<file path="src/rtl/cordic_pkg.sv">
// rtl/cordic_pkg.sv - shared CORDIC constants, arctangent table and state enum
package cordic_pkg;

    // Angles in Q3.13 radians
    localparam int PI_Q13      = 25736;
    localparam int HALF_PI_Q13 = 12868;

    // Inverse CORDIC gain 0.607253 in Q1.15
    localparam int K_Q15 = 19898;

    // atan(2^-i) in Q3.13, rounded
    localparam logic [15:0] ATAN_TAB [16] = '{
        16'd6434, 16'd3798, 16'd2007, 16'd1019,
        16'd511,  16'd256,  16'd128,  16'd64,
        16'd32,   16'd16,   16'd8,    16'd4,
        16'd2,    16'd1,    16'd0,    16'd0
    };

    typedef enum logic [1:0] {
        S_IDLE  = 2'd0,
        S_ROT   = 2'd1,
        S_SCALE = 2'd2
    } cordic_state_e;

endpackage

</file>
<file path="src/rtl/cordic_vectoring_if.sv">
// rtl/cordic_vectoring_if.sv - request/result bundle of the vectoring CORDIC
interface cordic_vectoring_if #(
    parameter int WIDTH = 16
) ();
    logic                    start;
    logic signed [WIDTH-1:0] x_in;
    logic signed [WIDTH-1:0] y_in;
    logic                    busy;
    logic                    out_valid;
    logic [WIDTH+1:0]        mag_out;
    logic signed [WIDTH-1:0] phase_out;

    modport master (
        output start, x_in, y_in,
        input  busy, out_valid, mag_out, phase_out
    );

    modport slave (
        input  start, x_in, y_in,
        output busy, out_valid, mag_out, phase_out
    );
endinterface

</file>
<file path="src/rtl/cordic_atan_rom.sv">
// rtl/cordic_atan_rom.sv - arctangent lookup, atan(2^-idx) in Q3.13
import cordic_pkg::*;

module cordic_atan_rom (
    input  logic [4:0]  idx,
    output logic [15:0] atan
);

    // Indices beyond the table return zero so the ROM is safe for any ITER
    always_comb begin
        atan = '0;
        if (idx < 5'd16) begin
            atan = ATAN_TAB[idx[3:0]];
        end
    end

endmodule

</file>
<file path="src/rtl/cordic_vectoring.sv">
// rtl/cordic_vectoring.sv - iterative vectoring CORDIC (magnitude + atan2); CORDIC_VEC_GAIN_COMP_EN adds gain compensation
import cordic_pkg::*;

module cordic_vectoring #(
    parameter int WIDTH = 16,
    parameter int ITER  = 16
) (
    input  logic              clk,
    input  logic              rst,
    cordic_vectoring_if.slave bus
);

    localparam int IW = $clog2(ITER + 1);
    localparam int XW = WIDTH + 3;

    cordic_state_e           state;
    logic [IW-1:0]           i;
    logic signed [XW-1:0]    x;
    logic signed [XW-1:0]    y;
    logic signed [WIDTH-1:0] z;
    logic                    zero_f;

    logic                    busy_r;
    logic                    valid_r;
    logic [WIDTH+1:0]        mag_r;
    logic signed [WIDTH-1:0] phase_r;

    logic [15:0]             atan_val;
    logic signed [WIDTH-1:0] atan_w;
    logic signed [XW-1:0]    x_sh;
    logic signed [XW-1:0]    y_sh;
    logic signed [XW-1:0]    xs;
    logic signed [XW-1:0]    ys;
    logic signed [XW-1:0]    x_cap;
    logic signed [XW-1:0]    y_cap;
    logic signed [WIDTH-1:0] z_cap;
    logic                    zero_cap;

    cordic_atan_rom u_atan_rom (
        .idx  (5'(i)),
        .atan (atan_val)
    );

    assign atan_w = WIDTH'(atan_val);
    assign x_sh   = x >>> i;
    assign y_sh   = y >>> i;

    assign bus.busy      = busy_r;
    assign bus.out_valid = valid_r;
    assign bus.mag_out   = mag_r;
    assign bus.phase_out = phase_r;

    // Quadrant pre-rotation folds the left half-plane into |angle| <= pi/2
    always_comb begin
        xs       = {{3{bus.x_in[WIDTH-1]}}, bus.x_in};
        ys       = {{3{bus.y_in[WIDTH-1]}}, bus.y_in};
        x_cap    = xs;
        y_cap    = ys;
        z_cap    = '0;
        zero_cap = (bus.x_in == '0) && (bus.y_in == '0);
        if (bus.x_in[WIDTH-1] && !bus.y_in[WIDTH-1]) begin
            x_cap = ys;
            y_cap = -xs;
            z_cap = WIDTH'(HALF_PI_Q13);
        end else if (bus.x_in[WIDTH-1]) begin
            x_cap = -ys;
            y_cap = xs;
            z_cap = WIDTH'(-HALF_PI_Q13);
        end
    end

`ifdef CORDIC_VEC_GAIN_COMP_EN
    logic signed [XW+16:0] prod;

    // Gain compensation multiply; x is non-negative so zero-extending K is exact
    always_comb begin
        prod = {{17{x[XW-1]}}, x} * {{XW{1'b0}}, 17'(K_Q15)};
    end
`endif

    // Control FSM and datapath: capture, micro-rotations, optional scale, result write
    always_ff @(posedge clk or posedge rst) begin
        if (rst) begin
            state   <= S_IDLE;
            i       <= '0;
            x       <= '0;
            y       <= '0;
            z       <= '0;
            zero_f  <= 1'b0;
            busy_r  <= 1'b0;
            valid_r <= 1'b0;
            mag_r   <= '0;
            phase_r <= '0;
        end else begin
            valid_r <= 1'b0;
            case (state)
                S_IDLE: begin
                    if (bus.start) begin
                        x      <= x_cap;
                        y      <= y_cap;
                        z      <= z_cap;
                        zero_f <= zero_cap;
                        i      <= '0;
                        busy_r <= 1'b1;
                        state  <= S_ROT;
                    end
                end
                S_ROT: begin
                    if (i == IW'(ITER)) begin
`ifdef CORDIC_VEC_GAIN_COMP_EN
                        state   <= S_SCALE;
`else
                        mag_r   <= zero_f ? '0 : x[WIDTH+1:0];
                        phase_r <= zero_f ? '0 : z;
                        valid_r <= 1'b1;
                        busy_r  <= 1'b0;
                        state   <= S_IDLE;
`endif
                    end else begin
                        if (!y[XW-1]) begin
                            x <= x + y_sh;
                            y <= y - x_sh;
                            z <= z + atan_w;
                        end else begin
                            x <= x - y_sh;
                            y <= y + x_sh;
                            z <= z - atan_w;
                        end
                        i <= i + IW'(1);
                    end
                end
`ifdef CORDIC_VEC_GAIN_COMP_EN
                S_SCALE: begin
                    mag_r   <= zero_f ? '0 : (WIDTH+2)'(prod >>> 15);
                    phase_r <= zero_f ? '0 : z;
                    valid_r <= 1'b1;
                    busy_r  <= 1'b0;
                    state   <= S_IDLE;
                end
`endif
                default: state <= S_IDLE;
            endcase
        end
    end

endmodule

</file>
<file path="src/flat_wrapper.sv">
// flat-port wrapper written by rule: the top's interface ports become plain ports
module cordic_vectoring_flat 
#(
    parameter int WIDTH = 16,
    parameter int ITER  = 16
)
  (clk, rst, bus_start, bus_x_in, bus_y_in, bus_busy, bus_out_valid, bus_mag_out, bus_phase_out);
  cordic_vectoring_if #(.WIDTH(WIDTH)) bus_i ();
  input  logic clk;
  input  logic rst;
  input wire logic [$bits(bus_i.start)-1:0] bus_start;
  input wire logic [$bits(bus_i.x_in)-1:0] bus_x_in;
  input wire logic [$bits(bus_i.y_in)-1:0] bus_y_in;
  output wire logic [$bits(bus_i.busy)-1:0] bus_busy;
  output wire logic [$bits(bus_i.out_valid)-1:0] bus_out_valid;
  output wire logic [$bits(bus_i.mag_out)-1:0] bus_mag_out;
  output wire logic [$bits(bus_i.phase_out)-1:0] bus_phase_out;
  assign bus_i.start = bus_start;
  assign bus_i.x_in = bus_x_in;
  assign bus_i.y_in = bus_y_in;
  assign bus_busy = bus_i.busy;
  assign bus_out_valid = bus_i.out_valid;
  assign bus_mag_out = bus_i.mag_out;
  assign bus_phase_out = bus_i.phase_out;
  cordic_vectoring #(.WIDTH(WIDTH), .ITER(ITER)) u_core (.clk(clk), .rst(rst), .bus(bus_i));
endmodule
</file>
<file path="config.mk">
export PLATFORM = asap7
export DESIGN_NAME = cordic_vectoring_flat
export DESIGN_NICKNAME = d
export VERILOG_FILES = /design/src/rtl/cordic_pkg.sv /design/src/rtl/cordic_vectoring_if.sv /design/src/rtl/cordic_atan_rom.sv /design/src/rtl/cordic_vectoring.sv /design/src/flat_wrapper.sv
export SDC_FILE = /design/constraint.sdc
export NUM_CORES = 1
export LEC_CHECK = 0
export ABC_CLOCK_PERIOD_IN_PS = 1140
export BUFFER_PORTS_ARGS = -buffer_cell BUFx2_ASAP7_75t_R
export CAP_MARGIN = 20
export CORE_MARGIN = 0.5
export CORE_UTILIZATION = 55
export CORNER = WC
export DETAILED_ROUTE_END_ITERATION = 6
export HOLD_SLACK_MARGIN = 8.0
export MAX_ROUTING_LAYER = M5
export PLACE_DENSITY = 0.83
export SYNTH_ARGS = -nofsm -noshare
export SYNTH_HDL_FRONTEND = slang
export SYNTH_HIERARCHICAL = 1
export SYNTH_MINIMUM_KEEP_SIZE = 0
export SYNTH_SLANG_ARGS = --single-unit
</file>
<file path="constraint.sdc">
# times in ps, capacitances in fF
create_clock -name clk -period 1140 [get_ports clk]
set_input_delay 57 -clock clk [delete_from_list [all_inputs] [get_ports clk]]
set_output_delay 57 -clock clk [all_outputs]
set_load 2 [all_outputs]
</file>
=== Word level (Yosys, flattened, before mapping) ===
Memories as Yosys holds them, arrays and structs flattened.
Cells that the tools add are included.

* Bits in read-only memories: 256
* Word-level logic and storage cells: 76
* Input bits: 35
* Memories: 1
* Register bits after elaboration: 98

{| class="wikitable"
|+ Memory list
! memory !! words !! bits a word !! read ports !! clocked after Yosys merged registers in !! write ports !! RTL line !! text
|-
| (no name shown) || 16 || 16 || 1 || 0 || 0 || cordic_atan_rom.sv:13 || <nowiki>atan = ATAN_TAB[idx[3:0]];</nowiki>
|}

* $add $sub $neg: 9
* Eq/ne operators: 5
* $lt $le $gt $ge: 2
* Reduce and logical (&&, ||, !) cells: 12
* Bitwise operators: 1
* Shifts and indexed selects: 2
* Muxes and demuxes: 34

{| class="wikitable"
|+ Operators by type and width
! kind !! count
|-
| $mux W19 || 10
|-
| $mux W16 || 9
|-
| $pmux W19 S2 || 2
|-
| $add A19 B19 Y19 || 2
|-
| $neg A16 Y19 || 2
|-
| $sshr A19 B5 Y19 || 2
|-
| $sub A19 B19 Y19 || 2
|-
| $logic_not A16 Y1 || 2
|-
| $pmux W16 S2 || 1
|-
| $mux W18 || 1
|-
| $add A16 B16 Y16 || 1
|-
| $sub A16 B16 Y16 || 1
|-
| $mux W5 || 2
|-
| $pmux W5 S2 || 1
|-
| $reduce_and A2 Y1 || 3
|-
| $reduce_and A3 Y1 || 2
|-
| $add A5 B1 Y5 const B || 1
|-
| $eq A5 B5 Y1 const B || 1
|-
| $ge A5 B5 Y1 const B || 1
|-
| $lt A5 B5 Y1 const B || 1
|-
| $not A4 Y5 || 1
|-
| $mux W1 || 4
|-
| $mux W2 || 2
|-
| $ne A2 B2 Y1 const B || 2
|-
| other kinds (8) || 9
|}

=== Logic depth before layout (Yosys ltp) ===
Gate-level depths: netlist of run 1.

* Word-level depth: 9
* Mapped depth: 27
* Gate-level depth less buffers: 23

=== Hierarchy ===
The synthesis of run 1 kept the hierarchy.

{| class="wikitable"
|+ By module, submodules not included
! module !! cells an instance !! area an instance (µm²) !! instances !! seq. area each (µm²)
|-
| cordic_vectoring || 1494 || 181.769 || 1 || 36.392
|-
| cordic_atan_rom || 46 || 5.497 || 1 || 0.000
|}

=== Worst setup path before layout of run 1 ===
No wires, ideal clock.

* Path kind: register to register
* Start: register u_core.i[3]
* End: register u_core.z[12]
* Clock period less this slack: 1259.0 ps
* Data required time: 1105.7 ps
* Arrival time: 1224.7 ps
* Setup time: 34.3 ps
* Cell stages (with the launch flop): 27
* Slack: -119.0 ps
* Buffers on the path: 3
* Cell sequence: DFFASRHQNx1 -> BUFx3 -> INVx1 -> BUFx2 -> BUFx2 -> INVx1 -> AND3x4 -> OA31x2 -> NAND2x1 -> XNOR2x2 -> FAx1 -> INVx1 -> FAx1 -> FAx1 -> MAJx2 -> MAJx2 -> MAJx2 -> MAJx2 -> MAJx2 -> MAJx2 -> MAJx2 -> MAJx2 -> XNOR2x2 -> OR3x1 -> AOI21x1 -> AO221x1 -> INVx1

* Cells in the longest elaborated chain, start to end: 9

{| class="wikitable"
|+ Ends and longest elaborated chain
! what !! RTL line !! text
|-
| start, declared || cordic_vectoring.sv:17 || <nowiki>logic [IW-1:0] i;</nowiki>
|-
| start signal, assigned || cordic_vectoring.sv:129 || <nowiki>i <= i + IW'(1);</nowiki>
|-
| $not A4 Y5 (not written as such) || cordic_atan_rom.sv:13 ||
|-
| $mem_v2 Z16 W16 || -- ||
|-
| $mux W16 (not written as such) (2 in a row) || cordic_atan_rom.sv:13 ||
|-
| $mux W16 * || cordic_atan_rom.sv:12 || <nowiki>if (idx < 5'd16) begin</nowiki>
|-
| named net u_core.atan_val[0] || cordic_vectoring.sv:28 || <nowiki>logic [15:0] atan_val;</nowiki>
|-
| $add A16 B16 Y16 or $sub A16 B16 Y16 (tied branches) || cordic_vectoring.sv:123, cordic_vectoring.sv:127 ||
|-
| $mux W16 * || cordic_vectoring.sv:120 || <nowiki>if (!y[XW-1]) begin</nowiki>
|-
| $mux W16 * || cordic_vectoring.sv:109 || <nowiki>if (i == IW'(ITER)) begin</nowiki>
|-
| $pmux W16 S2 * || cordic_vectoring.sv:96 || <nowiki>case (state)</nowiki>
|-
| end signal, assigned || cordic_vectoring.sv:101 || <nowiki>z <= z_cap;</nowiki>
|-
| end signal, assigned || cordic_vectoring.sv:123 || <nowiki>z <= z + atan_w;</nowiki>
|-
| end signal, assigned || cordic_vectoring.sv:127 || <nowiki>z <= z - atan_w;</nowiki>
|-
| end, declared || cordic_vectoring.sv:20 || <nowiki>logic signed [WIDTH-1:0] z;</nowiki>
|}

The timed path passes the listed nets; every way through them passes the cells marked *. The select of a mux whose other input is x is not followed.
A chain may end at the register's enable or synchronous reset.

=== Worst setup path after layout of run 1 ===
* Start: register u_core.i[1]
* End: register u_core.y[17]

* Cells in the longest elaborated chain, start to end: 5

{| class="wikitable"
|+ Ends and longest elaborated chain
! what !! RTL line !! text
|-
| $sshr A19 B5 Y19 || cordic_vectoring.sv:45 || <nowiki>assign x_sh = x >>> i;</nowiki>
|-
| $sub A19 B19 Y19 or $add A19 B19 Y19 (tied branches) || cordic_vectoring.sv:122, cordic_vectoring.sv:126 ||
|-
| $mux W19 || cordic_vectoring.sv:120 ||
|-
| $mux W19 || cordic_vectoring.sv:109 ||
|-
| $pmux W19 S2 || cordic_vectoring.sv:96 ||
|-
| end signal, assigned || cordic_vectoring.sv:100 || <nowiki>y <= y_cap;</nowiki>
|-
| end signal, assigned || cordic_vectoring.sv:122 || <nowiki>y <= y - x_sh;</nowiki>
|-
| end signal, assigned || cordic_vectoring.sv:126 || <nowiki>y <= y + x_sh;</nowiki>
|-
| end, declared || cordic_vectoring.sv:19 || <nowiki>logic signed [XW-1:0] y;</nowiki>
|}

Parallel ways exist; a longest one is shown, timed or not. The select of a mux whose other input is x is not followed.

==> results of run 1 <==
metrics by stage:
stage,instance area [um^2],std cells,utilization (%),setup TNS (ps)
floorplan,192,1637,-,-53.4
global placement,194,1772,57.6,0
detailed placement,194,1772,57.6,0
CTS,197,1791,58.4,0
global route,197,1792,58.5,0
finish,197,1792,58.5,-30.6
synthesized netlist by cell type, drive strengths merged, types with 33 or more instances:
cell type,instances,area [um^2]
NAND2,111,9.71
OR3,97,8.49
OA211,95,11.1
INV,131,5.88
OA21,97,9.90
AND3,76,6.79
XOR2,33,5.31
DFFASRHQN,96,36.4
AOI21,38,4.43
NOR2,45,4.05
AND2,70,6.12
XNOR2,86,13.9
OAI21,48,5.60
MAJ,37,4.86
OR2,50,4.40
BUF,115,9.86
AO21,119,10.4
critical path, delay by kind of cell (launching register included):
| kind | cells | cell delay (ps) |
|---|---|---|
| DFF | 1 | 120 |
| buffers and inverters | 1 | 61 |
| and+or+nand+nor | 7 | 333 |
| xor gates and xnor gates | 1 | 45 |
| adders and majority gates | 3 | 183 |
| AOI/OAI and AO/OA | 7 | 350 |
routing by layer:
metal / share of wire [%] / GRT usage (%)
M4: 14 / 3.77
M7: 0 / -
M5: 2.1 / 2.70
M2: 34 / 34.6
M3: 50 / 29.4
M6: 0 / -
kinds of logic (layout without fill, tap and decap cells):
group / count (synthesis) / count (layout)
AOI/OAI and AO/OA: 524 / 524
xor gates and xnor gates: 119 / 119
adders and majority gates: 46 / 46
buffers and inverters: 246 / 265
DFF: 96 / 96
other: 2 / 99
and+or+nand+nor: 507 / 507
how the worst max path moves through the flow:
stage | start | endpoint | slack (ps) | cells past startpoint
2_1_floorplan | u_core/i[2]$_DFFE_PP0P_ | u_core/z[12]$_DFFE_PP0P_ | -53 | 27
3_3_place_gp | u_core/i[1]$_DFFE_PP0P_ | u_core/z[12]$_DFFE_PP0P_ | 19 | 23
3_5_place_dp | u_core/i[1]$_DFFE_PP0P_ | u_core/z[12]$_DFFE_PP0P_ | 10 | 23
4_1_cts | u_core/i[1]$_DFFE_PP0P_ | u_core/z[12]$_DFFE_PP0P_ | 2 | 23
5_1_grt | u_core/i[0]$_DFFE_PP0P_ | u_core/x[18]$_DFFE_PP0P_ | 1 | 21
6_report | u_core/i[1]$_DFFE_PP0P_ | u_core/y[17]$_DFFE_PP0P_ | -12 | 19
cell type report:
type | count | area share, %
Multi-Input combinational cell | 1196 | 68.5
Sequential cell | 96 | 18.5
Timing Repair Buffer | 118 | 4.49
Inverter | 131 | 3.06
Tie cell | 99 | 2.20
Tap cell | 136 | 2.01
Clock inverter | 7 | 0.755
Clock buffer | 9 | 0.466
repair_timing:
| action | 4_1_cts | 5_1_grt |
|---|---|---|
| hold endpoints to repair | 57 | 0 |
| hold buffers | 3 | 0 |
| resized for setup | 0 | 3 |
| setup buffers | 0 | 1 |
| setup endpoints to repair | 0 | 5 |
sequential cells by signal, summed over array words and instances (netlist names), 5 cells and up:
| name | cells |
|---|---|
| u_core/y | 19 |
| u_core/bus.phase_out | 16 |
| u_core/z | 16 |
| u_core/i | 5 |
| u_core/x | 19 |
| u_core/bus.mag_out | 18 |
==> impl_metrics.env, run 1 <==
export IMPL_outcome="finished with violations"
export IMPL_violations="setup timing"
export IMPL_reg2reg_from="u_core/i[1]$_DFFE_PP0P_"
export IMPL_tightestPinTransition_ps=278
export IMPL_viasPerCell=8.59
export IMPL_period_needed_ps=1152
export IMPL_synth_main_ff_cell="DFFASRHQNx1"
export IMPL_pre_cts_slack_ps=9.77
export IMPL_die_x_um=19.5
export IMPL_drive_above_1_share_pct=40.0
export IMPL_netlist_area_um2=187
export IMPL_clk_insertion_delay_late_ps=112
export IMPL_drtIter0Drc=600
export IMPL_drtAntennaViolNets=0
export IMPL_wl_m4_um=662
export IMPL_cts_buffers=9
export IMPL_yosys_warnings=34
export IMPL_num_rows=68
export IMPL_syn_avg_cell_area_um2=0.122
export IMPL_min_path_type="in -> async"
export IMPL_diodes=0
export IMPL_critPathMaxStageDelay_ps=120
export IMPL_clock_sink_count=96
export IMPL_cts_tree="done"
export IMPL_endpoint_kind="flop"
export IMPL_synthAdderAreaFrac_pct=3.57
export IMPL_path_class="reg -> reg"
export IMPL_synth_compound_area_share_pct=33.5
export IMPL_synthXorXnorAreaFrac_pct=10.3
export IMPL_final_common_cell="AO21x1"
export IMPL_grt_overflow=0
export IMPL_r2r_cells=19
export IMPL_cp_start_kind="flop"
export IMPL_grt_pass1_vias=13235
export IMPL_ys_seq_area_share_pct=19.4
export IMPL_period_share_pct=101
export IMPL_cp_arrival_ps=1265
export IMPL_wl_per_cell_um=2.57
export IMPL_grt_use_total_pct=18.8
export IMPL_relSlewSlack_pct=13.0
export IMPL_syn_inst=1540
export IMPL_dr_pass1_iters=4
export IMPL_synth_simple_area_share_pct=24.8
export IMPL_synth_comb_area_leader="compound AO/OA/AOI/OAI gates"
export IMPL_ys_async_sr_fraction_pct=100
export IMPL_die_y_um=19.5
export IMPL_routedLengthm2_um=1560
export IMPL_reg2reg_slack_ps=-12
export IMPL_syn_to_final_growth_pct=5.22
export IMPL_start_util_pct=55.6
export IMPL_grt_pass1_wl_um=7030
export IMPL_final_cell_mix="119 x AO21x1, 118 x INVx1, 111 x BUFx2, 111 x NAND2x1"
export IMPL_path_cells="BUFx10 > AND2x2 > OA211x2 > OR3x1 > OA21x2 > OA22x2 > AND2x2 > XNOR2x2 > FAx1 > FAx1 > MAJx2 > AO221x1 > AO21x1 > AO221x1 > AND3x1 > OA222x2 > AND5x1 > OR3x1 > OR3x1"
export IMPL_skew_ps=12.8
export IMPL_gp_congestion=0.749
export IMPL_r2r_end="u_core/y[17]$_DFFE_PP0P_"
export IMPL_wl_m3_um=2300
export IMPL_wl_um=4610
export IMPL_nNetsFinal=1695
export IMPL_cts_max_path_buffers=2
export IMPL_clkTransAtPathRegs_ps=52
export IMPL_cts_root_buf="BUFx4"
export IMPL_multi_input_area_um2=135
export IMPL_max_freq_ghz=0.868
export IMPL_via_count=15397
export IMPL_ff_latch_area_um2=36.4
export IMPL_grt_max_degree=94
export IMPL_yosysUniqueCellTypes=56
export IMPL_hold_slack_ps=10.9
export IMPL_port_buffers=70
export IMPL_cp_data_required_time_ps=1253
export IMPL_ios=71
export IMPL_slew_violations=0
export IMPL_path_max_fanout=93
export IMPL_rsz0062_at_grt="false"
export IMPL_drc_errors=0
export IMPL_fill_cells=1731
export IMPL_h_tree_depth=3
export IMPL_synth_ff_latch_count=96
export IMPL_die_area_um2=378
export IMPL_finalSetupViolations=5
export IMPL_cap_violations=0
export IMPL_path_common_cell="OR3x1"
export IMPL_core_area_um2=337
export IMPL_fin_ws_ps=-12.2
export IMPL_dp_hpwl_um=3470
export IMPL_hold_violations=0
export IMPL_cp_slowest_cell="DFFASRHQNx1"
Power of run 1 is left out: the tool's default activity adds up to more than one toggle a clock period on the data nets, which glitch-free logic cannot reach.
==> inputs of run 2 (changes only) <==
--- a/config.mk
+++ b/config.mk
@@ -5,6 +5,7 @@
 export SDC_FILE = /design/constraint.sdc
 export NUM_CORES = 1
 export LEC_CHECK = 0
+export ABC_AREA = 1
 export ABC_CLOCK_PERIOD_IN_PS = 1140
 export BUFFER_PORTS_ARGS = -buffer_cell BUFx2_ASAP7_75t_R
 export CAP_MARGIN = 20
@@ -14,7 +15,7 @@
 export DETAILED_ROUTE_END_ITERATION = 6
 export HOLD_SLACK_MARGIN = 8.0
 export MAX_ROUTING_LAYER = M5
-export PLACE_DENSITY = 0.83
+export PLACE_DENSITY_LB_ADDON = 0.1
 export SYNTH_ARGS = -nofsm -noshare
 export SYNTH_HDL_FRONTEND = slang
 export SYNTH_HIERARCHICAL = 1
==> run 2 against run 1 <==
Net effect:
- the flow now finishes without violations
- synthesized cell count up 31%
- final area rose by 16%
- clock-buffer cell count rose by 1
- flip-flop and latch count did not move
- first-iteration DRC count is 48% lower
- largest cell class unchanged
==> impl_metrics.env, run 2 <==
export IMPL_outcome="finished, final reports clean"
export IMPL_drive_above_1_share_pct=17.0
export IMPL_viasPerCell=7.63
export IMPL_grt_overflow=0
export IMPL_h_tree_depth=3
export IMPL_port_buffers=70
export IMPL_reg2reg_from="u_core/i[0]$_DFFE_PP0P_"
export IMPL_synth_main_ff_cell="DFFASRHQNx1"
export IMPL_dp_cells=2248
export IMPL_wl_um=5230
export IMPL_num_rows=73
export IMPL_ios=71
export IMPL_grt_pass1_wl_um=8100
export IMPL_syn_avg_cell_area_um2=0.109
export IMPL_grt_use_total_pct=19.0
export IMPL_cts_root_buf="BUFx4"
export IMPL_skew_ps=9.17
export IMPL_synth_ff_latch_count=96
export IMPL_yosysUniqueCellTypes=51
export IMPL_reg2reg_slack_ps=117
export IMPL_syn_to_final_growth_pct=3.82
export IMPL_die_y_um=21.0
export IMPL_cp_data_required_time_ps=1222
export IMPL_r2r_cells=22
export IMPL_slew_violations=0
export IMPL_min_path_type="in -> reg"
export IMPL_hold_depth=4
export IMPL_path_class="reg -> reg"
export IMPL_finalSetupTns_ps=0
export IMPL_core_area_um2=393
export IMPL_hold_violations=0
export IMPL_drtIter0Drc=314
export IMPL_clock_sink_count=96
export IMPL_period_needed_ps=1023
export IMPL_endpoint_kind="flop"
export IMPL_drtAntennaViolNets=0
export IMPL_netlist_area_um2=220
export IMPL_yosys_warnings=34
export IMPL_holdPathEnd="u_core/y[1]$_DFFE_PP0P_"
export IMPL_post_route_util_pct=58.1
export IMPL_grt_max_degree=61
export IMPL_ys_async_sr_fraction_pct=100
export IMPL_cts_setup_buffers=0
export IMPL_synth_most_common_cell="INVx1"
export IMPL_fill_cells=2360
export IMPL_synth_top_cells_by_count="314 x INVx1, 239 x NAND2x1, 227 x AOI21x1"
export IMPL_period_share_pct=89.8
export IMPL_yosysTopAreaCellShare_pct=16.6
export IMPL_gp_congestion=0.705
export IMPL_finalSetupViolations=0
export IMPL_die_x_um=21.0
export IMPL_synth_top_area_cell="DFFASRHQNx1"
export IMPL_place_area_um2=226
export IMPL_finalNonFillerCells=2268
export IMPL_drc_errors=0
export IMPL_final_area_um2=228
export IMPL_relSlewSlack_pct=20.7
export IMPL_final_cell_mix="309 x INVx1, 239 x NAND2x1, 227 x AOI21x1, 214 x NOR2x1, 206 x OAI21x1"
export IMPL_grt_pass1_vias=15468
export IMPL_cp_arrival_ps=1106
export IMPL_diodes=0
export IMPL_clkTransAtPathRegs_ps=47
export IMPL_dp_hpwl_um=4230
export IMPL_syn_inst=2012
export IMPL_clk_insertion_delay_late_ps=110
export IMPL_hold_start="bus_x_in[1]"
export IMPL_r2r_end="u_core/y[14]$_DFFE_PP0P_"
export IMPL_cts_max_path_buffers=2
export IMPL_cp_start_kind="flop"
export IMPL_rsz0062_at_grt="false"
export IMPL_wl_per_cell_um=2.31
export IMPL_dr_pass1_iters=4
export IMPL_die_area_um2=441
export IMPL_max_freq_ghz=0.977
export IMPL_final_common_cell="INVx1"
export IMPL_via_count=17313
export IMPL_tightestPinTransition_ps=254
export IMPL_start_util_pct=56.0
export IMPL_ys_seq_area_share_pct=16.6
export IMPL_cap_violations=0
export IMPL_nNetsFinal=2161
export IMPL_yosys_top_cells_area="DFFASRHQNx1 17%, AOI21x1 12%, OAI21x1 11%"
export IMPL_path_max_fanout=59
export IMPL_cts_buffers=9
export IMPL_cts_tree="done"
==> run 2: changes by cell type after synthesis, moves of 31 or more <==
cell     previous run  this run
AOI21x1            38       227
INVx1             127       314
MAJx2              37         6
NAND2x1           111       239
NOR2x1             43       214
OA211x2            95         3
OA21x2             97        49
OAI21x1            48       206
OR2x2              49         7
OR3x1              97        31
XNOR2x2            76         7
==> run 2: stage by stage <==
step | worst slack (ps) | hold WS [ps]
final | 117 | 19.4
after global routing | 76.2 | 14.0
after CTS | 131 | 13.9
after detailed placement | 136 | 82.6
after global placement | 139 | 82.2
after floorplan | 145 | 79.1
==> run 2: logic make-up (layout without fill, tap and decap cells) <==
| logic type | count (synthesis) | in the layout | share of synthesized area [%] |
|---|---|---|---|
| compound gates | 685 | 685 | 35.3 |
| buf+inv | 433 | 446 | 11.2 |
| flops | 96 | 96 | 16.6 |
| xor+xnor | 40 | 40 | 2.93 |
| fa+ha+maj | 15 | 15 | 1.19 |
| other cells | 2 | 99 | 0.0398 |
| simple gates | 741 | 741 | 32.8 |
==> run 2: worst max-delay path by stage <==
stage	start	endpoint	slack (ps)	cells past startpoint
detailed placement	u_core/i[0]$_DFFE_PP0P_	u_core/y[14]$_DFFE_PP0P_	136	22
CTS	u_core/i[0]$_DFFE_PP0P_	u_core/y[14]$_DFFE_PP0P_	131	22
global route	u_core/i[0]$_DFFE_PP0P_	u_core/y[14]$_DFFE_PP0P_	76	22
finish	u_core/i[0]$_DFFE_PP0P_	u_core/y[14]$_DFFE_PP0P_	117	22
floorplan	u_core/i[2]$_DFFE_PP0P_	u_core/z[14]$_DFFE_PP0P_	145	26
global placement	u_core/i[0]$_DFFE_PP0P_	u_core/y[14]$_DFFE_PP0P_	139	22
==> run 2: what timing repair did <==
item                                    4_1_cts  5_1_grt
endpoints found under the setup margin        0        0
hold buffers                                  4        0
resized for setup                             0        0
hold endpoints to repair                     42        0
==> run 2: final cells by class <==
cell class | instances | area, um^2 | share of cell area, %
sequential | 96 | 36.4 | 15.9
clock inverter | 6 | 0.831 | 0.364
tap | 146 | 4.26 | 1.87
clock buffer | 10 | 0.991 | 0.435
tie | 99 | 4.33 | 1.90
multi-input combinational | 1481 | 159 | 69.6
inverter | 330 | 14.9 | 6.55
timing repair buffer | 100 | 7.70 | 3.37
==> run 2: layer usage <==
metal / global-route usage (%) / up-vias / wire length [um]
M5: 1.97 / 0 / 69
M4: 1.68 / 74 / 377
M1: - / 6659 / -
M3: 32.1 / 882 / 2760
M6: - / 0 / 0
M2: 34.8 / 9698 / 2030
M7: - / - / 0
==> run 2: critical path, cell delays in order, from the launching register on <==
cell and delay (ps):
DFFASRHQNx1 131, BUFx6f 101, NOR2x1 62, OAI21x1 37
AO21x1 47, AOI21x1 25, OAI21x1 63, NOR2x1 34
XOR2x2 51, FAx1 66, NOR2x1 39, INVx1 24
OAI21x1 19, OAI21x1 28, NAND2x1 25, AOI21x1 36
NAND2x1 22, AOI21x1 37, INVx2 26, OAI21x1 26
XOR2x1 36, NAND2x1 16, AOI21x1 21
Power of run 2 is left out for the same reason.
==> inputs of run 3 (changes only) <==
--- a/config.mk
+++ b/config.mk
@@ -16,8 +16,7 @@
 export HOLD_SLACK_MARGIN = 8.0
 export MAX_ROUTING_LAYER = M5
 export PLACE_DENSITY_LB_ADDON = 0.1
+export SKIP_CTS_REPAIR_TIMING = 1
 export SYNTH_ARGS = -nofsm -noshare
 export SYNTH_HDL_FRONTEND = slang
-export SYNTH_HIERARCHICAL = 1
-export SYNTH_MINIMUM_KEEP_SIZE = 0
 export SYNTH_SLANG_ARGS = --single-unit
==> run 3 against run 2 <==
Net effect:
- core utilization shrank 0.18 points
- flip-flop and latch count is the same
- final area grew 1.6%
- via count grew 2.1%
- setup slack lost 14 ps
- first-iteration DRC count shrank 1.6%
- synthesized cell count grew 1.4%
- hold slack lost 1.0 ps
- critical path type unchanged
==> impl_metrics.env, run 3 <==
export IMPL_grt_busiest_layer="M2"
export IMPL_core_area_um2=400
export IMPL_yosys_top_cells_area="DFFASRHQNx1 16%, OAI21x1 12%, AOI21x1 11%"
export IMPL_period_share_pct=91.0
export IMPL_cp_data_required_time_ps=1216
export IMPL_synth_top_area_cell="DFFASRHQNx1"
export IMPL_final_common_cell="INVx1"
export IMPL_path_class="reg -> reg"
export IMPL_rsz0062_at_grt="false"
export IMPL_syn_inst=2040
export IMPL_yosys_warnings=1
export IMPL_grt_use_total_pct=19.7
export IMPL_syn_avg_cell_area_um2=0.109
export IMPL_clock_sink_count=96
export IMPL_finalSetupViolations=0
export IMPL_cp_start_kind="flop"
export IMPL_drc_errors=0
export IMPL_cp_slowest_cell="DFFASRHQNx1"
export IMPL_via_count=17684
export IMPL_grt_max_degree=65
export IMPL_path_max_fanout=46
export IMPL_slew_violations=0
export IMPL_min_path_type="in -> reg"
export IMPL_dp_hpwl_um=4550
export IMPL_ios=71
export IMPL_nNetsFinal=2200
export IMPL_start_util_pct=55.6
export IMPL_skew_ps=10.5
export IMPL_cap_violations=0
export IMPL_outcome="finished, final reports clean"
export IMPL_critPathMaxStageDelay_ps=113
export IMPL_path_common_cell="AOI21x1"
export IMPL_grt_overflow=0
export IMPL_port_buffers=70
export IMPL_dr_pass1_iters=4
export IMPL_yosysUniqueCellTypes=45
export IMPL_grt_use_m4_pct=3.81
export IMPL_cp_arrival_ps=1114
export IMPL_clk_insertion_delay_late_ps=108
export IMPL_netlist_area_um2=222
export IMPL_finalSetupTns_ps=0
export IMPL_hold_violations=0
export IMPL_die_x_um=21.1
export IMPL_hold_slack_ps=18.4
export IMPL_cts_buffers=9
export IMPL_ys_seq_area_share_pct=16.4
export IMPL_wl_um=5590
export IMPL_drtAntennaViolNets=0
export IMPL_cts_root_buf="BUFx4"
export IMPL_yosysTopAreaCellShare_pct=16.4
export IMPL_viasPerCell=7.65
export IMPL_reg2reg_slack_ps=102
export IMPL_fill_cells=2412
export IMPL_clkTransAtPathRegs_ps=52
export IMPL_drtIter0Drc=309
export IMPL_max_freq_ghz=0.964
export IMPL_num_rows=74
export IMPL_tightestPinTransition_ps=252
export IMPL_ys_async_sr_fraction_pct=100
export IMPL_m2_usage_pct=36.5
export IMPL_h_tree_depth=3
export IMPL_die_y_um=21.1
export IMPL_cts_tree="done"
export IMPL_final_cell_mix="322 x INVx1, 244 x NOR2x1, 233 x OAI21x1, 225 x NAND2x1, 213 x AOI21x1"
export IMPL_grt_pass1_vias=15964
export IMPL_synth_most_common_cell="INVx1"
export IMPL_die_area_um2=446
export IMPL_synth_ff_latch_count=96
export IMPL_period_needed_ps=1038
export IMPL_relSlewSlack_pct=21.1
export IMPL_drive_above_1_share_pct=17.5
export IMPL_grt_util_m3_pct=31.3
export IMPL_synth_main_ff_cell="DFFASRHQNx1"
export IMPL_syn_to_final_growth_pct=4.21
export IMPL_gp_congestion=0.702
export IMPL_endpoint_kind="flop"
export IMPL_path_cells="BUFx6f > NOR2x1 > INVx1 > AOI21x1 > OAI21x1 > AOI21x1 > NOR2x1 > NOR2x1 > XOR2x2 > FAx1 > INVx1 > FAx1 > INVx1 > NAND3x1 > AOI21x1 > AOI21x1 > OAI21x1 > AOI21x1 > OAI21x1 > AND2x2 > OAI21x1"
export IMPL_diodes=0
export IMPL_cts_max_path_buffers=2
export IMPL_grt_pass1_wl_um=8620
export IMPL_wl_per_cell_um=2.42
export IMPL_synth_top_cells_by_count="325 x INVx1, 244 x NOR2x1, 233 x OAI21x1"
## run 3: cell types whose count changed in the layout (fill, tap and decap cells not counted), sizes merged, moves of 7 or more
cell   before  now
OAI21     206  233
OR3        31   18
OA21       49   42
NAND3      37   51
AO221      18   25
NOR2      230  260
AOI21     227  213
INV       335  344
AOI22      24    3
NOR3       23   16
AO22       12    4
## run 3: cell type report
cell class	instances	area, um^2	area share, %
clock inverter	5	0.744	0.321
clock buffer	11	1.33	0.572
tap	148	4.32	1.86
sequential	96	36.4	15.7
tie	96	4.20	1.81
inverter	340	15.2	6.57
timing repair buffer	104	7.99	3.45
multi-input combinational	1512	162	69.7
## run 3: kinds of logic (layout without fill, tap and decap cells)
| family | after synthesis | after routing | share of synthesized area, % |
|---|---|---|---|
| flip-flops | 96 | 96 | 16.4 |
| AO/OA/AOI/OAI | 681 | 681 | 34.5 |
| other | 1 | 96 | 0.0197 |
| buffers and inverters | 431 | 460 | 11.0 |
| XOR/XNOR | 46 | 46 | 3.32 |
| AND/OR/NAND/NOR | 774 | 774 | 34.0 |
| adder cells (fa/ha/maj) | 11 | 11 | 0.846 |
## run 3: stage by stage
step | instance area (um^2) | setup slack, ps | instances | util [%]
after floorplan | 227 | 290 | 2135 | -
after global placement | 229 | 146 | 2291 | 57.3
after detailed placement | 229 | 135 | 2291 | 57.3
after CTS | 231 | 120 | 2307 | 57.8
after global routing | 232 | 65.8 | 2312 | 57.9
final | 232 | 102 | 2312 | 57.9
## run 3: critical path: cells and delay by family, from the launching register on
family / cells / cell delay (ps)
compound gates: 9 / 289
fa+ha+maj: 2 / 86
xor+xnor: 1 / 55
simple gates: 5 / 215
flops: 1 / 113
buf+inv: 4 / 202
## run 3: worst paths after layout
kind                                                           start                              endpoint  depth (start not counted)
worst min-delay path                                     bus_x_in[2]               u_core.y[2]$_DFFE_PP0P_                          4
min in group asynchronous                                        rst    u_core.bus.mag_out[16]$_DFFE_PP0P_                          4
worst max register to register               u_core.i[1]$_DFFE_PP0P_              u_core.x[15]$_DFFE_PP0P_                         21
worst max-delay path                         u_core.i[1]$_DFFE_PP0P_              u_core.x[15]$_DFFE_PP0P_                         21
max in group asynchronous                                        rst              u_core.y[15]$_DFFE_PP0P_                          5
worst min register to register  u_core.bus.phase_out[15]$_DFFE_PP0P_  u_core.bus.phase_out[15]$_DFFE_PP0P_                          1
## run 3: layer usage
layer / share of wire, % / wire, um
M6: 0 / 0
M4: 11 / 629
M2: 38 / 2100
M3: 50 / 2780
M5: 1.4 / 77
M7: 0 / 0
Power of run 3 is left out for the same reason.
